File: src/rtl/mem_access_unit_pkg.sv
// Shared definitions for the MEM-stage load/store initiator: size codes,
// FSM state encoding, data-memory address width and lane helpers.
package mem_access_unit_pkg;

    localparam int DM_ADDR_W = 32;

    localparam logic [1:0] SIZE_BYTE = 2'd0;
    localparam logic [1:0] SIZE_HALF = 2'd1;
    localparam logic [1:0] SIZE_WORD = 2'd2;

    typedef enum logic [1:0] {
        ST_IDLE = 2'd0,
        ST_BUSY = 2'd1,
        ST_RESP = 2'd2
    } state_t;

    // Byte lane actually used: halves only honour addr[1], words start at lane 0.
    function automatic logic [1:0] lane_offset(input logic [1:0] size,
                                               input logic [1:0] addr_lo);
        case (size)
            SIZE_BYTE: return addr_lo;
            SIZE_HALF: return {addr_lo[1], 1'b0};
            SIZE_WORD: return 2'b00;
            default:   return 2'b00;
        endcase
    endfunction

    function automatic logic is_misaligned(input logic [1:0] size,
                                           input logic [1:0] addr_lo);
        case (size)
            SIZE_BYTE: return 1'b0;
            SIZE_HALF: return addr_lo[0];
            default:   return addr_lo != 2'b00;
        endcase
    endfunction

endpackage

File: src/rtl/mem_access_unit_if.sv
// Data-memory request/response bus between the MEM-stage initiator (master)
// and the data memory (slave).
interface mem_access_unit_if;

    logic                                   mem_req;
    logic                                   mem_we;
    logic [mem_access_unit_pkg::DM_ADDR_W-1:0] mem_addr;
    logic [3:0]                             mem_be;
    logic [31:0]                            mem_wdata;
    logic                                   mem_ack;
    logic [31:0]                            mem_rdata;

    modport master (
        output mem_req,
        output mem_we,
        output mem_addr,
        output mem_be,
        output mem_wdata,
        input  mem_ack,
        input  mem_rdata
    );

    modport slave (
        input  mem_req,
        input  mem_we,
        input  mem_addr,
        input  mem_be,
        input  mem_wdata,
        output mem_ack,
        output mem_rdata
    );

endinterface

File: src/rtl/mem_access_unit_lane_align.sv
// Combinational byte-lane steering: store data/byte-enable generation and
// load data extraction with sign or zero extension.
module mem_lane_align
    import mem_access_unit_pkg::*;
(
    input  logic [1:0]  st_size,
    input  logic [1:0]  st_addr_lo,
    input  logic [31:0] st_data,
    output logic [3:0]  st_be,
    output logic [31:0] st_wdata,
    input  logic [1:0]  ld_size,
    input  logic        ld_unsigned,
    input  logic [1:0]  ld_addr_lo,
    input  logic [31:0] ld_rdata,
    output logic [31:0] ld_result
);

    logic [1:0]  st_lane;
    logic [1:0]  ld_lane;
    logic [31:0] ld_shifted;

    assign st_lane    = lane_offset(st_size, st_addr_lo);
    assign ld_lane    = lane_offset(ld_size, ld_addr_lo);
    assign ld_shifted = ld_rdata >> {ld_lane, 3'b000};

    always_comb begin
        st_be    = 4'b1111;
        st_wdata = st_data;
        case (st_size)
            SIZE_BYTE: begin
                st_be    = 4'b0001 << st_lane;
                st_wdata = {4{st_data[7:0]}};
            end
            SIZE_HALF: begin
                st_be    = st_lane[1] ? 4'b1100 : 4'b0011;
                st_wdata = {2{st_data[15:0]}};
            end
            default: begin
                st_be    = 4'b1111;
                st_wdata = st_data;
            end
        endcase
    end

    always_comb begin
        ld_result = ld_shifted;
        case (ld_size)
            SIZE_BYTE: ld_result = {{24{~ld_unsigned & ld_shifted[7]}}, ld_shifted[7:0]};
            SIZE_HALF: ld_result = {{16{~ld_unsigned & ld_shifted[15]}}, ld_shifted[15:0]};
            default:   ld_result = ld_shifted;
        endcase
    end

endmodule

File: src/rtl/mem_access_unit.sv
// MEM-stage load/store initiator: one op at a time, held request until ack,
// ack timeout abort. Define MEM_ALIGN_CHECK_EN to reject misaligned half/word ops.
module mem_access_unit
    import mem_access_unit_pkg::*;
#(
    parameter int unsigned TIMEOUT_CYCLES = 255,
    parameter int unsigned TO_W           = 8
) (
    input  logic                   clk,
    input  logic                   reset,
    input  logic                   op_valid,
    input  logic                   op_load,
    input  logic                   op_store,
    input  logic [1:0]             op_size,
    input  logic                   op_unsigned,
    input  logic [DM_ADDR_W-1:0]   op_addr,
    input  logic [31:0]            op_wdata,
    output logic                   stall,
    output logic                   done,
    output logic                   err,
    output logic [31:0]            ld_data,
    mem_access_unit_if.master      mem
);

    localparam logic [TO_W-1:0] TO_LIMIT = TO_W'(TIMEOUT_CYCLES);

    state_t                 state;
    logic [TO_W-1:0]        to_cnt;
    logic                   accept;
    logic [1:0]             size_q;
    logic [1:0]             addr_lo_q;
    logic                   uns_q;
    logic                   req_q;
    logic                   we_q;
    logic [DM_ADDR_W-1:0]   addr_q;
    logic [3:0]             be_q;
    logic [31:0]            wdata_q;
    logic [3:0]             st_be;
    logic [31:0]            st_wdata;
    logic [31:0]            ld_result;

    assign accept = op_valid && (op_load || op_store);
    assign stall  = ((state == ST_IDLE) && accept) || (state == ST_BUSY);

    assign mem.mem_req   = req_q;
    assign mem.mem_we    = we_q;
    assign mem.mem_addr  = addr_q;
    assign mem.mem_be    = be_q;
    assign mem.mem_wdata = wdata_q;

    mem_lane_align u_lane_align (
        .st_size     (op_size),
        .st_addr_lo  (op_addr[1:0]),
        .st_data     (op_wdata),
        .st_be       (st_be),
        .st_wdata    (st_wdata),
        .ld_size     (size_q),
        .ld_unsigned (uns_q),
        .ld_addr_lo  (addr_lo_q),
        .ld_rdata    (mem.mem_rdata),
        .ld_result   (ld_result)
    );

    // Request fields are captured once at accept so they stay frozen while mem_req is up.
    always_ff @(posedge clk or negedge reset) begin
        if (!reset) begin
            state     <= ST_IDLE;
            to_cnt    <= '0;
            size_q    <= SIZE_BYTE;
            addr_lo_q <= 2'b00;
            uns_q     <= 1'b0;
            req_q     <= 1'b0;
            we_q      <= 1'b0;
            addr_q    <= '0;
            be_q      <= '0;
            wdata_q   <= '0;
            done      <= 1'b0;
            err       <= 1'b0;
            ld_data   <= '0;
        end else begin
            done <= 1'b0;
            case (state)
                ST_IDLE: begin
                    if (accept) begin
                        size_q    <= op_size;
                        addr_lo_q <= op_addr[1:0];
                        uns_q     <= op_unsigned;
                        we_q      <= !op_load;
                        addr_q    <= {op_addr[DM_ADDR_W-1:2], 2'b00};
                        be_q      <= st_be;
                        wdata_q   <= st_wdata;
                        to_cnt    <= '0;
`ifdef MEM_ALIGN_CHECK_EN
                        if (is_misaligned(op_size, op_addr[1:0])) begin
                            state <= ST_RESP;
                            done  <= 1'b1;
                            err   <= 1'b1;
                        end else
`endif
                        begin
                            state <= ST_BUSY;
                            req_q <= 1'b1;
                        end
                    end
                end
                ST_BUSY: begin
                    if (mem.mem_ack) begin
                        req_q  <= 1'b0;
                        state  <= ST_RESP;
                        done   <= 1'b1;
                        err    <= 1'b0;
                        to_cnt <= '0;
                        if (!we_q) begin
                            ld_data <= ld_result;
                        end
                    end else if ((TIMEOUT_CYCLES != 0) && (to_cnt == TO_LIMIT)) begin
                        req_q  <= 1'b0;
                        state  <= ST_RESP;
                        done   <= 1'b1;
                        err    <= 1'b1;
                        to_cnt <= '0;
                    end else begin
                        to_cnt <= to_cnt + 1'b1;
                    end
                end
                ST_RESP: begin
                    state <= ST_IDLE;
                end
                default: begin
                    state <= ST_IDLE;
                    req_q <= 1'b0;
                end
            endcase
        end
    end

endmodule

File: src/flat_wrapper.sv
// flat-port wrapper written by rule: the top's interface ports become plain ports
module mem_access_unit_flat import mem_access_unit_pkg::*;
#(
    parameter int unsigned TIMEOUT_CYCLES = 255,
    parameter int unsigned TO_W           = 8
)
  (clk, reset, op_valid, op_load, op_store, op_size, op_unsigned, op_addr, op_wdata, stall, done, err, ld_data, mem_mem_req, mem_mem_we, mem_mem_addr, mem_mem_be, mem_mem_wdata, mem_mem_ack, mem_mem_rdata);
  mem_access_unit_if mem_i ();
  input  logic clk;
  input  logic reset;
  input  logic op_valid;
  input  logic op_load;
  input  logic op_store;
  input  logic [1:0] op_size;
  input  logic op_unsigned;
  input  logic [DM_ADDR_W-1:0] op_addr;
  input  logic [31:0] op_wdata;
  output logic stall;
  output logic done;
  output logic err;
  output logic [31:0] ld_data;
  output wire logic [$bits(mem_i.mem_req)-1:0] mem_mem_req;
  output wire logic [$bits(mem_i.mem_we)-1:0] mem_mem_we;
  output wire logic [$bits(mem_i.mem_addr)-1:0] mem_mem_addr;
  output wire logic [$bits(mem_i.mem_be)-1:0] mem_mem_be;
  output wire logic [$bits(mem_i.mem_wdata)-1:0] mem_mem_wdata;
  input wire logic [$bits(mem_i.mem_ack)-1:0] mem_mem_ack;
  input wire logic [$bits(mem_i.mem_rdata)-1:0] mem_mem_rdata;
  assign mem_mem_req = mem_i.mem_req;
  assign mem_mem_we = mem_i.mem_we;
  assign mem_mem_addr = mem_i.mem_addr;
  assign mem_mem_be = mem_i.mem_be;
  assign mem_mem_wdata = mem_i.mem_wdata;
  assign mem_i.mem_ack = mem_mem_ack;
  assign mem_i.mem_rdata = mem_mem_rdata;
  mem_access_unit #(.TIMEOUT_CYCLES(TIMEOUT_CYCLES), .TO_W(TO_W)) u_core (.clk(clk), .reset(reset), .op_valid(op_valid), .op_load(op_load), .op_store(op_store), .op_size(op_size), .op_unsigned(op_unsigned), .op_addr(op_addr), .op_wdata(op_wdata), .stall(stall), .done(done), .err(err), .ld_data(ld_data), .mem(mem_i));
endmodule
File: config.mk
export PLATFORM = ihp-sg13g2
export DESIGN_NAME = mem_access_unit_flat
export DESIGN_NICKNAME = d
export VERILOG_FILES = /design/src/rtl/mem_access_unit_pkg.sv /design/src/rtl/mem_access_unit_if.sv /design/src/rtl/mem_access_unit_lane_align.sv /design/src/rtl/mem_access_unit.sv /design/src/flat_wrapper.sv
export SDC_FILE = /design/constraint.sdc
export NUM_CORES = 1
export LEC_CHECK = 0
export BUFFER_PORTS_ARGS = -buffer_cell sg13g2_buf_2
export CORE_MARGIN = 25
export CORE_UTILIZATION = 25
export CTS_BUF_LIST = sg13g2_buf_4
export CTS_CLUSTER_DIAMETER = 100
export DETAILED_ROUTE_END_ITERATION = 16
export PLACE_DENSITY = 0.43
export RECOVER_POWER = 25
export SLEW_MARGIN = 20
export SYNTH_ARGS = -nofsm -noshare
export SYNTH_HDL_FRONTEND = slang
export SYNTH_SLANG_ARGS = --single-unit
File: constraint.sdc
create_clock -name clk -period 3.62 [get_ports clk]
set_clock_uncertainty 0.2 [all_clocks]
set_input_delay 0.181 -clock clk [delete_from_list [all_inputs] [get_ports clk]]
set_output_delay 0.181 -clock clk [all_outputs]
set_load 0.01 [all_outputs]
==> Word-level counts from Yosys, hierarchy flattened <==
Cells that the tools add are included.
{ "totals": {"register_bits": 117, "in_bits": 105, "output_inout_bits": 105, "word_cells": 67} }
{ "classes": {"add_sub_neg": 1, "n_eq_ne": 7, "shifts": 2, "muxes": 23, "bitwise": 5, "reduce_logical": 16} }
{ "op_table": {"columns": ["op", "count"], "rows": [
  ["32-bit one-hot mux with 2 select lines", 2],
  ["32-bit by 5-bit right shift with 32-bit output", 1],
  ["8-bit two-way mux", 3],
  ["8-bit one-hot mux with 2 select lines", 1],
  ["2-bit one-hot mux with 2 select lines", 3],
  ["8-bit by 1-bit adder with 8-bit output (second input constant)", 1],
  ["8-bit equality test (second input constant)", 1],
  ["1-bit two-way mux", 8],
  ["4-bit one-hot mux with 2 select lines", 1],
  ["2-bit AND reduction", 4],
  ["2-bit by 1-bit equality test with 1-bit output (second input constant)", 3],
  ["2-bit logical NOT", 3],
  ["2-bit two-way mux", 3],
  ["3-bit AND reduction", 2],
  ["4-bit two-way mux", 1],
  ["2-bit nonzero test", 2],
  ["1-bit by 2-bit << shifter with 4-bit output (first input constant)", 1],
  ["3-bit inequality test (second input constant)", 1],
  ["1-bit inverter", 3],
  ["1-bit one-hot mux with 3 select lines", 1],
  ["1-bit bitwise AND", 2],
  ["2-bit equality test (second input constant)", 1],
  ["1-bit logical AND", 2],
  ["1-bit logical OR", 2],
  ["other kinds (2)", 2]
]} }

==> Longest topological paths before layout <==
{ "depth": {"word_depth": 5, "mapped_depth": 8, "mapped_depth_nobuf": 5} }

==> Modules after synthesis <==
From an unflattened synthesis, not the netlist that was laid out.
{ "unflattened": {"hier_cells": 454, "hier_area_um2": 10151.5} }
{ "modules_own_cells": {"columns": ["module", "n_inst", "cells_per_inst", "area_each_um2", "seq_area_each_um2"], "rows": [
  ["mem_access_unit", 1, 293, 8320.8, 5731.7],
  ["mem_lane_align", 1, 161, 1830.7, 0.0]
]} }

==> Worst setup path before layout <==
No wires, ideal clock.
{ "synth_path": {"kind": "register -> register", "startpoint": "register u_core.addr_lo_q[0]", "endpoint": "register u_core.ld_data[16]", "setup_ns": 0.127, "arrival_time_ns": 1.016, "required_time_ns": 3.293, "slack_ns": 2.277, "path_stages_with_launch": 7, "path_buffers": 1, "period_less_slack_ns": 1.343, "cell_sequence": "dfrbpq_1 -> nor2b_2 -> mux2_1 -> a221oi_1 -> a21oi_2 -> buf_8 -> a22oi_1"} }
{ "synth_via": {"elab_chain_cells": 4, "word_cells_on_any_way": 5, "classes_between": "shift (1); mux (2); bitwise (2)"} }
{ "synth_rtl": {"columns": ["element", "line", "rtl"], "rows": [
  ["start, declared", "mem_access_unit.sv:31", "logic [1:0] addr_lo_q;"],
  ["start signal, assigned", "mem_access_unit.sv:86", "addr_lo_q <= op_addr[1:0];"],
  ["2-bit one-hot mux with 2 select lines (*)", "mem_access_unit_pkg.sv:20", "case (size)"],
  ["32-bit by 5-bit right shift with 32-bit output (*)", "mem_access_unit_lane_align.sv:24", "assign ld_shifted = ld_rdata >> {ld_lane, 3'b000};"],
  ["1-bit bitwise AND (on tied branches)", "mem_access_unit_lane_align.sv:49, mem_access_unit_lane_align.sv:48", null],
  ["32-bit one-hot mux with 2 select lines (*)", "mem_access_unit_lane_align.sv:47", "case (ld_size)"],
  ["end signal, assigned", "mem_access_unit.sv:114", "ld_data <= ld_result;"],
  ["end, declared", "mem_access_unit.sv:21", "output logic [31:0] ld_data,"]
]} }
Mark *: on every way between the ends. The rest lies on a longest branch, timed or not.
A chain may end at the register's enable or synchronous reset.

==> Final worst setup path <==
{ "layout_path": {"startpoint": "input op_load", "endpoint": "register u_core.addr_q[21] (netlist: u_core.mem.mem_addr[21])"} }
{ "layout_via": {"elab_chain_cells": 3} }
{ "layout_rtl": {"columns": ["element", "line", "rtl"], "rows": [
  ["start, declared", "flat_wrapper.sv:12", "input logic op_load;"],
  ["1-bit logical OR", "mem_access_unit.sv:42", "assign accept = op_valid && (op_load || op_store);"],
  ["1-bit logical AND", "mem_access_unit.sv:42", null],
  ["2-bit AND reduction (no line)", null, null],
  ["end signal, assigned", "mem_access_unit.sv:89", "addr_q <= {op_addr[DM_ADDR_W-1:2], 2'b00};"],
  ["end, declared", "mem_access_unit.sv:35", "logic [DM_ADDR_W-1:0] addr_q;"]
]} }
No other way between the ends.

==> results by group <==
Timing
  – Slew Viols, Final: 0
  – Setup_tns: 0 ps
  – Unrepaired setup endpoints after global routing: false
  – Worst-margin pin slew: 702 ps
  – Period utilisation layout: 0.539
  – Minimum clock period: 1950 ps
  – Final-report setup violation count: 0
  – Fmax achieved: 512 MHz
  – Slew HR: 0.720
  – Final Hold Fails: 0
  – Final WS setup: 1670 ps
  – Pins over their fanout limit: 1

Place
  – Worst slack at placement: 1580 ps
  – Placed inst area: 11800 um^2
  – Placer Congestion: 0.582
  – IO buf count: 207
  – Final HPWL DP: 22.6 mm
  – Placed Cells: 730

Detailed routing
  – Via count: 5061
  – Post-route ant nets: 0
  – Drt wl/cell: 32.5 um
  – Vias per cell: 5.59
  – Initial drt markers: 206
  – Wirelength, routed: 29.5 mm
  – DRC Markers: 0
  – DR pass1 iterations: 4

Cells and area
  – Layout cell share with drive strength beyond 1: 0.234
  – Post-route cell area: 14400 um^2
  – Most frequent cells in the layout: 157 x buf_2, 117 x dfrbpq_1, 116 x dlygate4sd3_1
  – Post-Layout Cell Count: 906
  – Antenna Cells: 0
  – Commonest non-fill, non-tap cell in the layout: buf_2
  – Synthesis-to-layout area growth: 46.1%
  – NumNets Final: 1002

Critical path
  – CP Capture Type: flop
  – Slowest stage delay, CP: 350 ps
  – Setup crit start kind: input port
  – Worst Path Required: 3680 ps
  – CP max stage cell: dlygate4sd3_1
  – Crit-path most repeated cell: buf_1
  – Critical setup path kind: input port to flop
  – CP bufs+invs: 5
  – Delay-heaviest family, CP: buffers and inverters
  – Largest fanout on the critical path: 8
  – CP cell instances: dlygate4sd3_1 > buf_2 > o21ai_1 > nor3_1 > buf_1 > buf_1 > buf_1 > mux2_1
  – Critical Path AT: 2020 ps

Logic synthesis
  – Yosys reg bits: 117
  – Xor/xnor cell area share of the yosys netlist: 0.00147
  – Mean Syn Cell Area: 19.5 um^2
  – Synth Instances: 505
  – Compound-gate portion of the synthesized area: 0.132
  – Unique masters post-synth: 31
  – Post-synthesis mux area share: 0.127
  – Main combinational cell family by area after synthesis: compound AO/OA/AOI/OAI gates
  – Sequential element share of the synthesized area: 0.581
  – Top FF cell, synth: dfrbpq_1
  – Ys Warns: 1
  – Synthesized cell area: 9860 um^2
  – Simple-Gate Fraction of Synth Area: 0.110

Die
  – Full die area: 61800 um^2
  – Initial cell density of the core: 0.254
  – Core footprint: 38900 um^2
  – N_taps: 0
  – Top-Level Pins: 210
  – Die Y: 249 um
  – Die Wd: 249 um
  – Row count: 52

Clocking
  – Setup Buffers After CTS: 0
  – Resize count post-CTS: 0
  – Worst skew pair latency: 390 ps
  – Hold_buf cts: 116
  – CTS Buffer Depth: 3
  – Clock sink count: 117
  – Clock slew seen by the registers of the worst setup and hold paths: 40 ps
  – H-tree Lvls: 5
  – Root Buffer: buf_4
  – CTS Buf Count: 49
  – CTS tree: built

Worst hold path
  – Hold Path Class: input port to flop

Power
  – Pwr per Cell Area: 315 nW/um^2
  – Leakage power figure: 1630 nW
  – Maximum vdd drop: 0.00341 V
  – Total power: 4.54 mW

GRT
  – Remaining Overflow, GRT: 0
  – Vias in the first global route: 5449
  – First-pass GRT wire length: 42.7 mm
  – Gr usage total: 0.0621
  – Pin count of the biggest net entering global routing: 17
  – Initial antenna violation count: 0

Status
  – Failing checks: fanout limit
  – Outcome: complete, but fails checks

Flow run
  – Max-cap viol count: 0
-- worst register-to-register path, delay by kind of cell (launching register included) --
kind	cells	stage delay, ps
simple gates	1	280
buf+inv	3	780
mux	1	220
flops	1	200
-- flip-flops by register name (all words and copies together) (netlist names) --
name and flops:
u_core.addr_lo_q 2, u_core.done 1, u_core.err 1, u_core.ld_data 32, u_core.mem.mem_addr 30, u_core.mem.mem_be 4, u_core.mem.mem_req 1, u_core.mem.mem_wdata 32
u_core.mem.mem_we 1, u_core.size_q 2, u_core.state 2, u_core.to_cnt 8, u_core.uns_q 1
-- metrics by stage --
| step | hold WS, ps | util |
|---|---|---|
| 2_1_floorplan | 62.6 | - |
| 3_3_place_gp | 74.6 | 0.304 |
| 3_5_place_dp | 76.7 | 0.304 |
| 4_1_cts | 10.1 | 0.373 |
| 5_1_grt | 4.00 | 0.370 |
| 6_report | 31.7 | 0.370 |
-- logic make-up (layout without fill, tap and decap cells) --
logic type,count (synthesis),after routing
multiplexers,61,61
XOR/XNOR,1,1
other,1,2
AO/OA/AOI/OAI,128,128
AND/OR/NAND/NOR,132,132
buffers and inverters,65,465
flip-flops,117,117
-- routing by layer --
layer / wire length [um] / GRT usage / vias up
Metal1: - / - / 2636
Metal2: 16100 / 0.155 / 2369
Metal3: 13100 / 0.0989 / 56
Metal4: 322 / 0.000561 / 0
Metal5: 0 / 0 / -
-- cell type report --
| class | count | area [um^2] |
|---|---|---|
| inverter | 26 | 143 |
| tie | 2 | 14.5 |
| fill | 2493 | 24500 |
| clock inverter | 11 | 59.9 |
| clock buffer | 49 | 711 |
| multi-input combinational | 322 | 3650 |
| sequential | 117 | 5730 |
| timing repair buffer | 379 | 4090 |
-- cells in the mapped netlist (2+ instances only) --
master	count	area [um^2]
mux2_1	53	962
nand3_1	3	27.2
inv_1	25	136
a221oi_1	9	131
o21ai_1	43	390
a21oi_1	42	381
mux4_1	7	267
a22oi_1	18	195
nor2b_1	29	263
nand2b_1	11	99.8
dfrbpq_1	117	5730
a21o_1	15	191
buf_2	10	90.7
nor3_1	7	63.5
nor2_1	14	102
nand2_1	60	435
nor2_2	2	21.8
buf_1	27	196
-- final timing paths --
path | to | slack [ps] | from | depth (start not counted)
max reg2reg | u_core.mem.mem_addr[21] | 1820 | u_core.state[0] | 5
min in group asynchronous | u_core.ld_data[14] | 280 | reset | 2
max | u_core.mem.mem_addr[21] | 1670 | op_load | 8
min reg2reg | u_core.mem.mem_wdata[10] | 80 | u_core.mem.mem_wdata[10] | 2
min | u_core.mem.mem_addr[12] | 30 | op_valid | 4
max in group asynchronous | u_core.mem.mem_wdata[1] | 2110 | reset | 5
-- report_power, final --
group	switching, mW	internal [mW]	total, mW
Sequential	0.165	2.35	2.52
Combinational	0.563	0.577	1.14
Clock	0.378	0.502	0.881
No activity file was read; power rests on OpenSTA's default activity.
